==> config.mk <==
export PLATFORM = ihp-sg13g2
export DESIGN_NAME = i2c_codec_master_flat
export DESIGN_NICKNAME = d
export VERILOG_FILES = /design/src/rtl/i2c_codec_master_if.sv /design/src/rtl/i2c_codec_master.sv /design/src/flat_wrapper.sv
export SDC_FILE = /design/constraint.sdc
export NUM_CORES = 1
export LEC_CHECK = 0
export BUFFER_PORTS_ARGS = -buffer_cell sg13g2_buf_1
export CORE_UTILIZATION = 40
export DETAILED_ROUTE_END_ITERATION = 6
export PLACE_DENSITY_LB_ADDON = 0.25
export SYNTH_ARGS = -nofsm -noshare
export SYNTH_HDL_FRONTEND = slang
export SYNTH_SLANG_ARGS = --single-unit
==> constraint.sdc <==
create_clock -name clk -period 4.25 [get_ports clk]
set_input_delay 0.425 -clock clk [delete_from_list [all_inputs] [get_ports clk]]
set_output_delay 0.425 -clock clk [all_outputs]
set_load 0.01 [all_outputs]
==> src/rtl/i2c_codec_master_if.sv <==
// Command/response handshake and open-drain pad signals of the codec I2C master.
// "slave" is the I2C master block's view; "master" is the requester/pad side.
interface i2c_codec_master_if;
    logic       cmd_valid;
    logic       cmd_ready;
    logic [6:0] cmd_dev_addr;
    logic       cmd_rnw;
    logic [7:0] cmd_reg;
    logic [7:0] cmd_sub;
    logic [7:0] cmd_wdata;
    logic       rsp_valid;
    logic [7:0] rsp_rdata;
    logic       rsp_ack_err;
    logic       busy;
    logic       scl_oe;
    logic       scl_i;
    logic       sda_oe;
    logic       sda_i;

    modport master (
        output cmd_valid, cmd_dev_addr, cmd_rnw, cmd_reg, cmd_sub, cmd_wdata,
        output scl_i, sda_i,
        input  cmd_ready, rsp_valid, rsp_rdata, rsp_ack_err, busy, scl_oe, sda_oe
    );

    modport slave (
        input  cmd_valid, cmd_dev_addr, cmd_rnw, cmd_reg, cmd_sub, cmd_wdata,
        input  scl_i, sda_i,
        output cmd_ready, rsp_valid, rsp_rdata, rsp_ack_err, busy, scl_oe, sda_oe
    );
endinterface

==> src/rtl/i2c_codec_master.sv <==
// I2C master for the audio codec control port: START, addr, reg, sub, data/read byte, STOP.
// Optional slave clock stretching: define I2C_CLK_STRETCH_EN.
module i2c_codec_master #(
    parameter int CLK_DIV = 125
) (
    input  logic               clk,
    input  logic               rst_n,
    i2c_codec_master_if.slave  bus
);
    localparam int CNT_W = (CLK_DIV > 1) ? $clog2(CLK_DIV) : 1;

    typedef enum logic [2:0] {S_IDLE, S_START, S_BYTE, S_ACK, S_STOP, S_DONE} state_t;

    state_t     r_state, w_state_n;
    logic [CNT_W-1:0] r_cnt, w_cnt_n;
    logic [1:0] r_q, w_q_n;
    logic [2:0] r_bit, w_bit_n;
    logic [1:0] r_idx, w_idx_n;
    logic [7:0] r_shift, w_shift_n;
    logic [7:0] r_rx, w_rx_n;
    logic       r_nack, w_nack_n;
    logic [6:0] r_dev, w_dev_n;
    logic       r_rnw, w_rnw_n;
    logic [7:0] r_reg, w_reg_n;
    logic [7:0] r_sub, w_sub_n;
    logic [7:0] r_wdata, w_wdata_n;
    logic       r_scl_oe, w_scl_oe_n;
    logic       r_sda_oe, w_sda_oe_n;
    logic [1:0] r_sda_s;
    logic       r_rsp_valid;
    logic [7:0] r_rsp_rdata;
    logic       r_rsp_ack_err;

    logic w_wrap, w_rel, w_hold, w_rd_byte, w_sda;

    assign w_wrap    = (r_cnt == CNT_W'(CLK_DIV - 1));
    assign w_rd_byte = (r_idx == 2'd3) && r_rnw;
    assign w_sda     = r_sda_s[1];

    always_comb begin
        w_rel = 1'b0;
        case (r_state)
            S_START:       w_rel = 1'b1;
            S_BYTE, S_ACK: w_rel = r_q[1];
            S_STOP:        w_rel = (r_q != 2'd0);
            default:       w_rel = 1'b0;
        endcase
    end

`ifdef I2C_CLK_STRETCH_EN
    // Only a slave can hold SCL low once our own registered pull-down is gone.
    assign w_hold = w_rel && !r_scl_oe && !bus.scl_i;
`else
    assign w_hold = 1'b0;
`endif

    always_comb begin
        w_state_n = r_state;
        w_cnt_n   = r_cnt;
        w_q_n     = r_q;
        w_bit_n   = r_bit;
        w_idx_n   = r_idx;
        w_shift_n = r_shift;
        w_rx_n    = r_rx;
        w_nack_n  = r_nack;
        w_dev_n   = r_dev;
        w_rnw_n   = r_rnw;
        w_reg_n   = r_reg;
        w_sub_n   = r_sub;
        w_wdata_n = r_wdata;
        case (r_state)
            S_IDLE: if (bus.cmd_valid) begin
                w_state_n = S_START;
                w_cnt_n   = '0;
                w_q_n     = 2'd0;
                w_dev_n   = bus.cmd_dev_addr;
                w_rnw_n   = bus.cmd_rnw;
                w_reg_n   = bus.cmd_reg;
                w_sub_n   = bus.cmd_sub;
                w_wdata_n = bus.cmd_wdata;
                w_shift_n = {bus.cmd_dev_addr, bus.cmd_rnw};
                w_nack_n  = 1'b0;
                w_rx_n    = 8'h00;
            end
            S_DONE: w_state_n = S_IDLE;
            default: if (!w_hold) begin
                if (w_wrap) begin
                    w_cnt_n = '0;
                    w_q_n   = r_q + 2'd1;
                    case (r_state)
                        S_START: if (r_q == 2'd3) begin
                            w_state_n = S_BYTE;
                            w_bit_n   = 3'd7;
                            w_idx_n   = 2'd0;
                        end
                        S_BYTE: begin
                            if (r_q == 2'd2 && w_rd_byte) w_rx_n = {r_rx[6:0], w_sda};
                            if (r_q == 2'd3) begin
                                if (r_bit == 3'd0) begin
                                    w_state_n = S_ACK;
                                end else begin
                                    w_bit_n   = r_bit - 3'd1;
                                    w_shift_n = {r_shift[6:0], 1'b0};
                                end
                            end
                        end
                        S_ACK: begin
                            // The ACK after the read byte is ours (a NACK), not the slave's.
                            if (r_q == 2'd2 && !w_rd_byte && w_sda) w_nack_n = 1'b1;
                            if (r_q == 2'd3) begin
                                if (r_nack || r_idx == 2'd3) begin
                                    w_state_n = S_STOP;
                                end else begin
                                    w_state_n = S_BYTE;
                                    w_idx_n   = r_idx + 2'd1;
                                    w_bit_n   = 3'd7;
                                    case (r_idx)
                                        2'd0:    w_shift_n = r_reg;
                                        2'd1:    w_shift_n = r_sub;
                                        default: w_shift_n = r_wdata;
                                    endcase
                                end
                            end
                        end
                        S_STOP: if (r_q == 2'd3) w_state_n = S_DONE;
                        default: ;
                    endcase
                end else begin
                    w_cnt_n = r_cnt + 1'b1;
                end
            end
        endcase
    end

    always_comb begin
        w_scl_oe_n = 1'b0;
        w_sda_oe_n = 1'b0;
        case (r_state)
            S_START: w_sda_oe_n = r_q[1];
            S_BYTE: begin
                w_scl_oe_n = !r_q[1];
                w_sda_oe_n = !w_rd_byte && !r_shift[7];
            end
            S_ACK:   w_scl_oe_n = !r_q[1];
            S_STOP: begin
                w_scl_oe_n = (r_q == 2'd0);
                w_sda_oe_n = (r_q <= 2'd1);
            end
            default: ;
        endcase
    end

    always_ff @(posedge clk or negedge rst_n) begin
        if (!rst_n) begin
            r_state       <= S_IDLE;
            r_cnt         <= '0;
            r_q           <= 2'd0;
            r_bit         <= 3'd0;
            r_idx         <= 2'd0;
            r_shift       <= 8'h00;
            r_rx          <= 8'h00;
            r_nack        <= 1'b0;
            r_dev         <= 7'h00;
            r_rnw         <= 1'b0;
            r_reg         <= 8'h00;
            r_sub         <= 8'h00;
            r_wdata       <= 8'h00;
            r_scl_oe      <= 1'b0;
            r_sda_oe      <= 1'b0;
            r_sda_s       <= 2'b11;
            r_rsp_valid   <= 1'b0;
            r_rsp_rdata   <= 8'h00;
            r_rsp_ack_err <= 1'b0;
        end else begin
            r_state     <= w_state_n;
            r_cnt       <= w_cnt_n;
            r_q         <= w_q_n;
            r_bit       <= w_bit_n;
            r_idx       <= w_idx_n;
            r_shift     <= w_shift_n;
            r_rx        <= w_rx_n;
            r_nack      <= w_nack_n;
            r_dev       <= w_dev_n;
            r_rnw       <= w_rnw_n;
            r_reg       <= w_reg_n;
            r_sub       <= w_sub_n;
            r_wdata     <= w_wdata_n;
            r_scl_oe    <= w_scl_oe_n;
            r_sda_oe    <= w_sda_oe_n;
            r_sda_s     <= {r_sda_s[0], bus.sda_i};
            r_rsp_valid <= (r_state == S_DONE);
            if (r_state == S_DONE) begin
                r_rsp_rdata   <= (r_rnw && !r_nack) ? r_rx : 8'h00;
                r_rsp_ack_err <= r_nack;
            end
        end
    end

    assign bus.cmd_ready   = (r_state == S_IDLE);
    assign bus.busy        = (r_state != S_IDLE) && (r_state != S_DONE);
    assign bus.rsp_valid   = r_rsp_valid;
    assign bus.rsp_rdata   = r_rsp_rdata;
    assign bus.rsp_ack_err = r_rsp_ack_err;
    assign bus.scl_oe      = r_scl_oe;
    assign bus.sda_oe      = r_sda_oe;
endmodule

==> src/flat_wrapper.sv <==
// flat-port wrapper written by rule: the top's interface ports become plain ports
module i2c_codec_master_flat 
#(
    parameter int CLK_DIV = 125
)
  (clk, rst_n, bus_cmd_valid, bus_cmd_dev_addr, bus_cmd_rnw, bus_cmd_reg, bus_cmd_sub, bus_cmd_wdata, bus_scl_i, bus_sda_i, bus_cmd_ready, bus_rsp_valid, bus_rsp_rdata, bus_rsp_ack_err, bus_busy, bus_scl_oe, bus_sda_oe);
  i2c_codec_master_if bus_i ();
  input  logic clk;
  input  logic rst_n;
  input wire logic [$bits(bus_i.cmd_valid)-1:0] bus_cmd_valid;
  input wire logic [$bits(bus_i.cmd_dev_addr)-1:0] bus_cmd_dev_addr;
  input wire logic [$bits(bus_i.cmd_rnw)-1:0] bus_cmd_rnw;
  input wire logic [$bits(bus_i.cmd_reg)-1:0] bus_cmd_reg;
  input wire logic [$bits(bus_i.cmd_sub)-1:0] bus_cmd_sub;
  input wire logic [$bits(bus_i.cmd_wdata)-1:0] bus_cmd_wdata;
  input wire logic [$bits(bus_i.scl_i)-1:0] bus_scl_i;
  input wire logic [$bits(bus_i.sda_i)-1:0] bus_sda_i;
  output wire logic [$bits(bus_i.cmd_ready)-1:0] bus_cmd_ready;
  output wire logic [$bits(bus_i.rsp_valid)-1:0] bus_rsp_valid;
  output wire logic [$bits(bus_i.rsp_rdata)-1:0] bus_rsp_rdata;
  output wire logic [$bits(bus_i.rsp_ack_err)-1:0] bus_rsp_ack_err;
  output wire logic [$bits(bus_i.busy)-1:0] bus_busy;
  output wire logic [$bits(bus_i.scl_oe)-1:0] bus_scl_oe;
  output wire logic [$bits(bus_i.sda_oe)-1:0] bus_sda_oe;
  assign bus_i.cmd_valid = bus_cmd_valid;
  assign bus_i.cmd_dev_addr = bus_cmd_dev_addr;
  assign bus_i.cmd_rnw = bus_cmd_rnw;
  assign bus_i.cmd_reg = bus_cmd_reg;
  assign bus_i.cmd_sub = bus_cmd_sub;
  assign bus_i.cmd_wdata = bus_cmd_wdata;
  assign bus_i.scl_i = bus_scl_i;
  assign bus_i.sda_i = bus_sda_i;
  assign bus_cmd_ready = bus_i.cmd_ready;
  assign bus_rsp_valid = bus_i.rsp_valid;
  assign bus_rsp_rdata = bus_i.rsp_rdata;
  assign bus_rsp_ack_err = bus_i.rsp_ack_err;
  assign bus_busy = bus_i.busy;
  assign bus_scl_oe = bus_i.scl_oe;
  assign bus_sda_oe = bus_i.sda_oe;
  i2c_codec_master #(.CLK_DIV(CLK_DIV)) u_core (.clk(clk), .rst_n(rst_n), .bus(bus_i));
endmodule
==> key figures, run 1 <==
Global routing
  • GRT busiest layer: Metal2
  • First-pass GRT wire length: 17470 um
  • Initial antenna violation count: 0
  • Global router's overall resource usage: 0.05867
  • GRT overflow: 0
  • Pin count of the biggest net entering global routing: 17
  • GR Util Metal2: 0.1483
  • Metal4 Use GR: 0
  • Metal3 Use GR: 0.09266
  • Vias in the first global route: 2815

Power
  • Power per cell area: 193.9 nW/um^2
  • NetSw: 197.2 uW
  • Reg power frac: 0.651
  • VDD IR max: 4.165 mV
  • P_int: 1213 uW
  • Combinational power share: 0.016
  • Lkg Pwr: 0.5642 uW
  • Clk pwr share: 0.333
  • Net Sw Frac: 0.1398

STA
  • Max Slew Vio Count: 0
  • Final Hold Fails: 0
  • Hold WS: 0.1933 ns
  • Worst Clk Skew: 0.007843 ns
  • Post-route minimum period: 1.777 ns
  • Setup violators final: 0
  • Final worst-path cycle share: 0.4182
  • Setup TNS: 0 ns
  • Max_slew headroom: 0.7612
  • Max Fclk: 0.5627 GHz
  • Worst slew pin tran: 0.5987 ns
  • Setup WS post-layout: 2.473 ns
  • RSZ-0062 raised after global routing: no
  • Pins over their fanout limit: 1

Detailed routing
  • Routed WL: 10700 um
  • First-pass detailed-route iteration total: 4
  • WL Metal2: 5839 um
  • Detailed-route DRC error count: 0
  • WL Metal3: 4682 um
  • Post-DRT Antenna Nets: 0
  • Via-to-Cell Ratio: 6.083
  • Vias post-DR: 2628
  • WL Metal4: 181 um
  • Iter 0 DRT Violations: 184
  • Routed wire per std cell: 24.78 um

Critical path
  • Startpoint Class: flop
  • Critical path arrival: 1.99 ns
  • Worst EP required: 4.46 ns
  • Crit Path Max Fanout: 8
  • Crit. End Element: flop
  • CP Class: flop to flop

Synthesis
  • Flops & latches, synth: 73
  • Register area share after synthesis: 0.5578
  • Synth Area per Inst: 18.48 sq um
  • Leading area contributor after synthesis: dfrbpq_1
  • Primary FF master, synth: dfrbpq_1
  • Net Count, Synth: 384
  • Syn Std Cell Area: 6412 sq um
  • Post-Syn Instances: 347
  • Synth area leaders: dfrbpq_1 56%, mux2_1 13%, o21ai_1 5.0%
  • Post-synthesis cell type count: 29
  • Yosys top cell area share: 0.5578
  • Synth warnings: 1

Clock tree
  • H-Tree Depth: 4
  • Clk pin slew, worst setup/hold paths: 0.03 ns
  • Insertion delay to the later sink of the worst-skew pair: 0.33 ns
  • CTS tree: done
  • TritonCTS Buffers: 17
  • Root Buffer: buf_4
  • Resized cells post-CTS: 0
  • Cts hold-fix bufs: 0
  • Setup Fix Bufs, Post-CTS: 0
  • Clock sink count: 73
  • Clk buf depth: 2

Finish
  • Area delta synth->final: 13.53%
  • Net total in the final layout: 464
  • Antenna cells: 0
  • Fin cells: 432
  • Share of layout cells above drive strength 1: 0.05093

Status
  • Failing checks: fanout limit
  • Run status: finished with violations

Place
  • HPWL after DPL: 8192 um
  • IO Port Bufs: 49
  • Pre-CTS setup slack: 2.459 ns
  • Gp weighted congestion: 0.4797
  • Dpl cells: 408

Job
  • Max Cap Viol: 0

Floorplanning
  • Starting density of the core: 0.4072
  • Core area: 15750 sq um
  • Row cnt: 33
  • Die Span X: 161.6 um
  • # Taps: 0
  • DIE AREA: 26120 sq um
  • Top Ports: 51
  • Die Ht: 161.6 um

Hold path
  • Hold crit path type: flop to flop
-- area by class of cell --
cell class              instances  area [sq um]
fillers                       933          8468
flip-flops and latches         73          3576
multi-input cells             227          2547
repair buffers                 76         551.6
clock buffers                  17         391.9
inverters                      32         174.2
clock inverters                 7         38.10
-- stage by stage --
step | cell area (sq um) | utilization | power, uW
after floorplan | 6412 | - | 931.1
after global placement | 6849 | 0.4350 | 949.9
after detailed placement | 6849 | 0.4350 | 950.3
after CTS | 7279 | 0.4623 | 1422
after global routing | 7279 | 0.4623 | 1456
final | 7279 | 0.4623 | 1411
-- final timing paths --
kind | from | end | slack (ns) | cells after the start
min | u_core.r_sda_s[0] | u_core.r_sda_s[1] | 0.19 | 0
max in group asynchronous | rst_n | u_core.bus.rsp_rdata[0] | 3.01 | 5
max | u_core.r_cnt[3] | u_core.r_shift[2] | 2.47 | 5
min reg2reg | u_core.r_sda_s[0] | u_core.r_sda_s[1] | 0.19 | 0
min in group asynchronous | rst_n | u_core.r_wdata[2] | 0.36 | 1
max reg2reg | u_core.r_cnt[3] | u_core.r_shift[2] | 2.47 | 5
-- critical path, cell delays in order, from the launching register on --
cell	delay, ns
dfrbpq_1	0.23
nand4_1	0.27
or3_1	0.28
a22oi_1	0.11
nand4_1	0.51
mux2_1	0.25
-- routing by layer --
| metal | vias up | share of wire |
|---|---|---|
| Metal4 | 0 | 0.017 |
| Metal3 | 44 | 0.44 |
| Metal2 | 1156 | 0.55 |
| Metal1 | 1428 | - |
| Metal5 | - | 0 |
-- layout by cell type (no fill, tap or decap) --
cell type	netlist	final
nand3_1	7	7
buf_4	0	1
mux2_1	46	46
a21o_1	5	5
nor2_2	2	2
and3_1	1	1
a221oi_1	3	3
or4_1	2	2
xnor2_1	1	1
nand2b_1	8	8
buf_1	12	76
inv_1	32	39
and2_1	11	11
a21oi_1	12	12
nand2_1	36	36
nor3_2	2	2
nor2_1	16	16
or3_1	2	2
nor4_2	1	1
xor2_1	3	3
nor2b_1	2	2
buf_8	0	16
and4_1	2	2
dfrbpq_1	73	73
o21ai_1	35	35
nand4_1	4	4
nor4_1	1	1
nor3_1	6	6
a22oi_1	18	18
nand3b_1	1	1
-- cells in the mapped netlist, types with 2 or more instances --
cell type	count
or3_1	2
a21oi_1	12
nor3_2	2
a21o_1	5
and2_1	11
nand3_1	7
nor2_2	2
nand2b_1	8
dfrbpq_1	73
xor2_1	3
nand4_1	4
buf_1	12
nor2_1	16
nand2_1	36
buf_2	3
a22oi_1	18
mux2_1	46
and4_1	2
nor2b_1	2
nor3_1	6
inv_1	32
or4_1	2
a221oi_1	3
o21ai_1	35
-- kinds of logic (layout without fill, tap and decap cells) --
| family | Yosys count | count (layout) | share of synthesized area |
|---|---|---|---|
| simple gates | 104 | 104 | 0.1443 |
| compound gates | 73 | 73 | 0.1137 |
| flops | 73 | 73 | 0.5578 |
| buf+inv | 47 | 132 | 0.04500 |
| mux | 46 | 46 | 0.1302 |
| xor+xnor | 4 | 4 | 0.009056 |
-- power by group through the flow --
| stage | logic (uW) | registers [uW] | clock network, uW |
|---|---|---|---|
| 6_report | 22.5 | 918 | 471 |
| 3_3_place_gp | 22.7 | 927 | 0 |
| 4_1_cts | 23.2 | 918 | 481 |
| 2_1_floorplan | 3.46 | 928 | 0 |
| 3_5_place_dp | 23.1 | 927 | 0 |
| 5_1_grt | 25.7 | 918 | 513 |
Power figures use the tool's default switching activity.
==> run 2: changes to the inputs <==
==> constraint.sdc (replaced) <==
create_clock -name clk -period 1.85 [get_ports clk]
set_input_delay 0.185 -clock clk [delete_from_list [all_inputs] [get_ports clk]]
set_output_delay 0.185 -clock clk [all_outputs]
set_load 0.01 [all_outputs]
==> key figures, run 2 (synthesis results as in run 1) <==
Place
  • Gp weighted congestion: 0.4806 (+0.19%)
  • HPWL after DPL: 8270 um (+0.95%)
  • IO Port Bufs: 49 (unchanged)

Finish
  • Net total in the final layout: 473 (+1.9%)
  • Most frequent cells in the layout: 79 x buf_1, 73 x dfrbpq_1, 46 x mux2_1
  • Area delta synth->final: 15.05%
  • Layout filler cell count: 954 (+2.3%)
  • Antenna cells: 0 (unchanged)
  • Share of layout cells above drive strength 1: 0.05669 (+0.005763)
  • Area of the multi-input gates: 2547 sq um (unchanged)
  • Commonest non-fill, non-tap cell in the layout: buf_1
  • Register area: 3576 sq um (unchanged)

Critical path
  • FF-to-FF End: u_core.r_shift[5]
  • Startpoint Class: flop
  • Worst EP required: 2.06 ns (-2.40 ns)
  • R2r worst-path depth: 7 (+2)
  • Crit Path Max Fanout: 8 (unchanged)
  • CP Class: flop to flop
  • Critical path arrival: 1.77 ns (-0.22 ns)
  • Worst r2r src: u_core.r_state[0]
  • R2r setup slk: 0.29 ns (-2.18 ns)
  • Crit. End Element: flop

Detailed routing
  • Post-DRT Antenna Nets: 0 (unchanged)
  • Detailed-route DRC error count: 0 (unchanged)
  • Routed WL: 10970 um (+2.5%)
  • Routed wire per std cell: 24.87 um (+0.38%)
  • Via-to-Cell Ratio: 6.141 (+0.94%)
  • First-pass detailed-route iteration total: 4 (unchanged)
  • Vias post-DR: 2708 (+3.0%)
  • Iter 0 DRT Violations: 155 (-16%)

Power
  • Lkg Pwr: 0.5533 uW (-1.9%)
  • VDD IR max: 5.206 mV (+25%)
  • Power per cell area: 441.3 nW/um^2 (+130%)

Floorplanning
  • Row cnt: 33 (unchanged)
  • Starting density of the core: 0.4072 (unchanged)
  • DIE AREA: 26120 sq um (unchanged)
  • # Taps: 0 (unchanged)
  • Die Ht: 161.6 um (unchanged)
  • Core area: 15750 sq um (unchanged)
  • Die Span X: 161.6 um (unchanged)
  • Top Ports: 51 (unchanged)

Global routing
  • Initial antenna violation count: 0 (unchanged)
  • Vias in the first global route: 2809 (-0.21%)
  • Global router's overall resource usage: 0.05890 (+0.0002275)
  • Pin count of the biggest net entering global routing: 17 (unchanged)
  • First-pass GRT wire length: 17360 um (-0.66%)
  • GRT overflow: 0 (unchanged)

STA
  • Final worst-path cycle share: 0.8406 (+0.4224)
  • Worst Clk Skew: 0.004949 ns (-0.002893 ns)
  • RSZ-0062 raised after global routing: no
  • Hold WS: 0.01910 ns (-0.1742 ns)
  • Final Hold Fails: 0 (unchanged)
  • Max Slew Vio Count: 0 (unchanged)
  • Setup violators final: 0 (unchanged)
  • Pins over their fanout limit: 1 (unchanged)
  • Worst slew pin tran: 0.3544 ns (-0.2443 ns)
  • Max Fclk: 0.6431 GHz (+14%)
  • Post-route minimum period: 1.555 ns (-0.2221 ns)
  • Setup TNS: 0 ns (unchanged)
  • Max_slew headroom: 0.8587 (+0.09745)

Clock tree
  • Clock sink count: 73 (unchanged)
  • Clk buf depth: 2 (unchanged)
  • CTS tree: done
  • Root Buffer: buf_4
  • H-Tree Depth: 4 (unchanged)
  • Insertion delay to the later sink of the worst-skew pair: 0.33 ns (about the same)
  • Clk pin slew, worst setup/hold paths: 0.04 ns (about the same)
  • Resized cells post-CTS: 0 (unchanged)
  • TritonCTS Buffers: 17 (unchanged)

Status
  • Run status: finished with violations
  • Failing checks: fanout limit

Hold path
  • Hold crit path type: input port to flop
  • Hold path startpoint: bus_cmd_wdata[4]
  • Hold Path Cell Cnt: 3 (+3)
  • Min-Delay Endpoint: u_core.r_wdata[4]

Job
  • Max Cap Viol: 0 (unchanged)
[run 2: cell count changes in the layout (fill, tap and decap cells not counted)]
cell and delta:
buf_1 +3, buf_2 +3, dlygate4sd3_1 +3
[run 2: final cells by class]
cell class / instances / share of cell area
Clock buffer: 17 / 0.05312
Timing Repair Buffer: 85 / 0.08805
Multi-Input combinational cell: 227 / 0.3453
Inverter: 32 / 0.02361
Clock inverter: 7 / 0.005165
Sequential cell: 73 / 0.4848
[run 2: power breakdown]
| part | internal (uW) | switching [uW] |
|---|---|---|
| clock | 662 | 426 |
| combinational | 23.0 | 34.8 |
| sequential | 2110 | 2.12 |
[run 2: routing by layer]
metal	global-route usage	wire length, um
Metal4	0.0003473	311
Metal3	0.08972	4784
Metal5	0	0
Metal2	0.1528	5872
[run 2: worst max path at each step]
stage	from	to	slack (ns)	cells after the start
global placement	u_core.r_cnt[2]	u_core.r_rx[3]	0.35	6
CTS	u_core.r_state[0]	u_core.r_shift[5]	0.30	7
finish	u_core.r_state[0]	u_core.r_shift[5]	0.29	7
detailed placement	u_core.r_cnt[2]	u_core.r_rx[1]	0.33	6
global route	u_core.r_state[0]	u_core.r_shift[5]	0.20	7
floorplan	u_core.r_cnt[3]	u_core.r_rx[0]	0.49	5
[run 2: what timing repair did]
action / CTS / global route
endpoints found under the hold margin: 2 / 1
hold buffers: 2 / 1
setup buffers: 0 / 0
setup endpoints to repair: 0 / 0
[run 2: critical path: stages (launching register included)]
cell and delay [ns]:
dfrbpq_1 0.25, buf_1 0.16, buf_1 0.18, and2_1 0.20
nand2b_1 0.21, o21ai_1 0.16, a22oi_1 0.11, mux2_1 0.16
[run 2: through the flow]
step	instances	cell area [sq um]	util	worst slack [ns]	power (uW)
2_1_floorplan	347	6412	-	0.4862	2139
3_3_place_gp	413	6891	0.4376	0.3511	2184
3_5_place_dp	414	6898	0.4381	0.3324	2186
4_1_cts	440	7361	0.4675	0.3048	3287
5_1_grt	441	7377	0.4685	0.2043	3354
6_report	441	7377	0.4685	0.2949	3256
==> run 3: changes to the inputs <==
==> constraint.sdc (replaced) <==
create_clock -name clk -period 1.4 [get_ports clk]
set_input_delay 0.14 -clock clk [delete_from_list [all_inputs] [get_ports clk]]
set_output_delay 0.14 -clock clk [all_outputs]
set_load 0.01 [all_outputs]
==> key figures, run 3 (synthesis results as in run 1) <==
Power
  • Lkg Pwr: 0.5331 uW (-3.6%)
  • Power per cell area: 552.4 nW/um^2 (+25%)
  • VDD IR max: 6.150 mV (+18%)

Floorplanning
  • Die Ht: 161.6 um (unchanged)
  • Top Ports: 51 (unchanged)
  • DIE AREA: 26120 sq um (unchanged)
  • Die Span X: 161.6 um (unchanged)
  • # Taps: 0 (unchanged)
  • Core area: 15750 sq um (unchanged)
  • Row cnt: 33 (unchanged)
  • Starting density of the core: 0.4072 (unchanged)

Finish
  • Final instance area: 7851 sq um (+6.4%)
  • Layout filler cell count: 917 (-3.9%)
  • Net total in the final layout: 507 (+7.2%)
  • Area of the multi-input gates: 2551 sq um (+0.14%)
  • Antenna cells: 0 (unchanged)
  • Area delta synth->final: 22.44%
  • Register area: 3578 sq um (about the same)
  • Commonest non-fill, non-tap cell in the layout: buf_1
  • Share of layout cells above drive strength 1: 0.08000 (+0.02331)
  • Final Util: 0.4986 (+0.03007)
  • Most frequent cells in the layout: 81 x buf_1, 72 x dfrbpq_1, 46 x mux2_1

Detailed routing
  • First-pass detailed-route iteration total: 4 (unchanged)
  • Detailed-route DRC error count: 0 (unchanged)
  • Post-DRT Antenna Nets: 0 (unchanged)
  • Routed wire per std cell: 23.73 um (-4.6%)
  • Vias post-DR: 2851 (+5.3%)
  • Via-to-Cell Ratio: 6.002 (-2.3%)
  • Iter 0 DRT Violations: 149 (-3.9%)
  • Routed WL: 11270 um (+2.8%)

Hold path
  • Hold crit path type: input port to flop

STA
  • Final Hold Fails: 0 (unchanged)
  • Pins over their fanout limit: 1 (unchanged)
  • Post-route minimum period: 1.259 ns (-0.2962 ns)
  • Max_slew headroom: 0.8521 (-0.006583)
  • Hold WS: 0.01833 ns (-0.0007654 ns)
  • Max Fclk: 0.7943 GHz (+24%)
  • RSZ-0062 raised after global routing: no
  • Worst Clk Skew: 0.005972 ns (+0.001023 ns)
  • Worst slew pin tran: 0.3709 ns (+0.01651 ns)
  • Setup violators final: 0 (unchanged)
  • Setup TNS: 0 ns (unchanged)
  • Final worst-path cycle share: 0.8992 (+0.05863)
  • Max Slew Vio Count: 0 (unchanged)

Clock tree
  • Root Buffer: buf_4
  • H-Tree Depth: 4 (unchanged)
  • Insertion delay to the later sink of the worst-skew pair: 0.33 ns (about the same)
  • Clk pin slew, worst setup/hold paths: 0.03 ns (about the same)
  • Clk buf depth: 2 (unchanged)
  • Clock sink count: 73 (unchanged)
  • CTS tree: done
  • TritonCTS Buffers: 17 (unchanged)

Global routing
  • GR Util Metal2: 0.1502 (-0.002605)
  • Vias in the first global route: 3063 (+9.0%)
  • First-pass GRT wire length: 18220 um (+5.0%)
  • Initial antenna violation count: 0 (unchanged)
  • Global router's overall resource usage: 0.06091 (+0.002010)
  • GRT busiest layer: Metal2
  • Pin count of the biggest net entering global routing: 17 (unchanged)
  • GRT overflow: 0 (unchanged)
  • Metal3 Use GR: 0.09654 (+0.006819)
  • Metal4 Use GR: 0.003300 (+0.002952)

Critical path
  • Worst EP required: 1.62 ns (-0.44 ns)
  • Critical path arrival: 1.48 ns (-0.29 ns)
  • CP Buf/Inv Count: 2 (unchanged)
  • Max incr delay on CP: 0.22 ns (-0.03 ns)
  • Critical-path cell list: nand4_1 -> buf_2 -> or3_1 -> a22oi_1 -> nand4_1 -> buf_2 -> mux2_1
  • Crit Path Max Fanout: 8 (unchanged)
  • Top delay family on crit path: simple AND/OR/NAND/NOR gates
  • Crit. End Element: flop
  • Slowest CP cell: dfrbpq_1
  • CP Class: flop to flop
  • Startpoint Class: flop

Job
  • Max Cap Viol: 0 (unchanged)

Status
  • Failing checks: fanout limit
  • Run status: finished with violations

Place
  • Gp weighted congestion: 0.4815 (+0.19%)
  • IO Port Bufs: 49 (unchanged)
  • DP Area: 7007 sq um (+1.6%)
  • HPWL after DPL: 8243 um (-0.32%)
## run 3: metrics by stage
stage	setup slack (ns)	total power [uW]	cells
2_1_floorplan	0.03621	2827	347
3_3_place_gp	0.07934	2886	426
3_5_place_dp	0.08554	2887	426
4_1_cts	0.06273	4368	473
5_1_grt	0.02252	4473	475
6_report	0.1411	4337	475
## run 3: final timing paths
path,from,to,slack [ns],cells after the start
setup / recovery,u_core.r_cnt[4],u_core.r_shift[1],0.14,7
hold / removal,bus_cmd_reg[7],u_core.r_reg[7],0.02,2
setup reg to reg,u_core.r_cnt[4],u_core.r_shift[1],0.14,7
hold reg to reg,u_core.r_sda_s[0],u_core.r_sda_s[1],0.20,0
max in group asynchronous,rst_n,u_core.bus.rsp_rdata[4],0.80,3
min in group asynchronous,rst_n,u_core.r_wdata[5],0.12,1
## run 3: final cells by class
class / count / share of cell area
timing repair buffer: 119 / 0.1424
sequential: 73 / 0.4557
clock buffer: 17 / 0.04992
multi-input combinational: 227 / 0.3249
clock inverter: 7 / 0.004853
inverter: 32 / 0.02219
## run 3: what timing repair did
| item | CTS | global route |
|---|---|---|
| resized for setup | 2 | 2 |
| setup buffers | 0 | 1 |
| hold buffers | 23 | 1 |
| endpoints found under the hold margin | 23 | 1 |
| endpoints found under the setup margin | 1 | 14 |
| pin swaps | 0 | 1 |
## run 3: worst register-to-register path: cells and delay by family (launching register included)
| kind | cells | stage delay [ns] |
|---|---|---|
| compound gates | 1 | 0.10 |
| buf+inv | 2 | 0.28 |
| flops | 1 | 0.22 |
| mux | 1 | 0.16 |
| simple gates | 3 | 0.39 |
## run 3: power by group
part / internal, uW / total [uW] / switching (uW)
clock network: 875 / 1440 / 562
logic: 61.5 / 112 / 50.8
registers: 2780 / 2790 / 2.45
total: 3720 / 4340 / 615
## run 3: per-layer routing
layer / vias up / wire [um]
Metal2: 1295 / 6040
Metal3: 46 / 4917
Metal1: 1510 / -
Metal4: 0 / 315
Metal5: - / 0
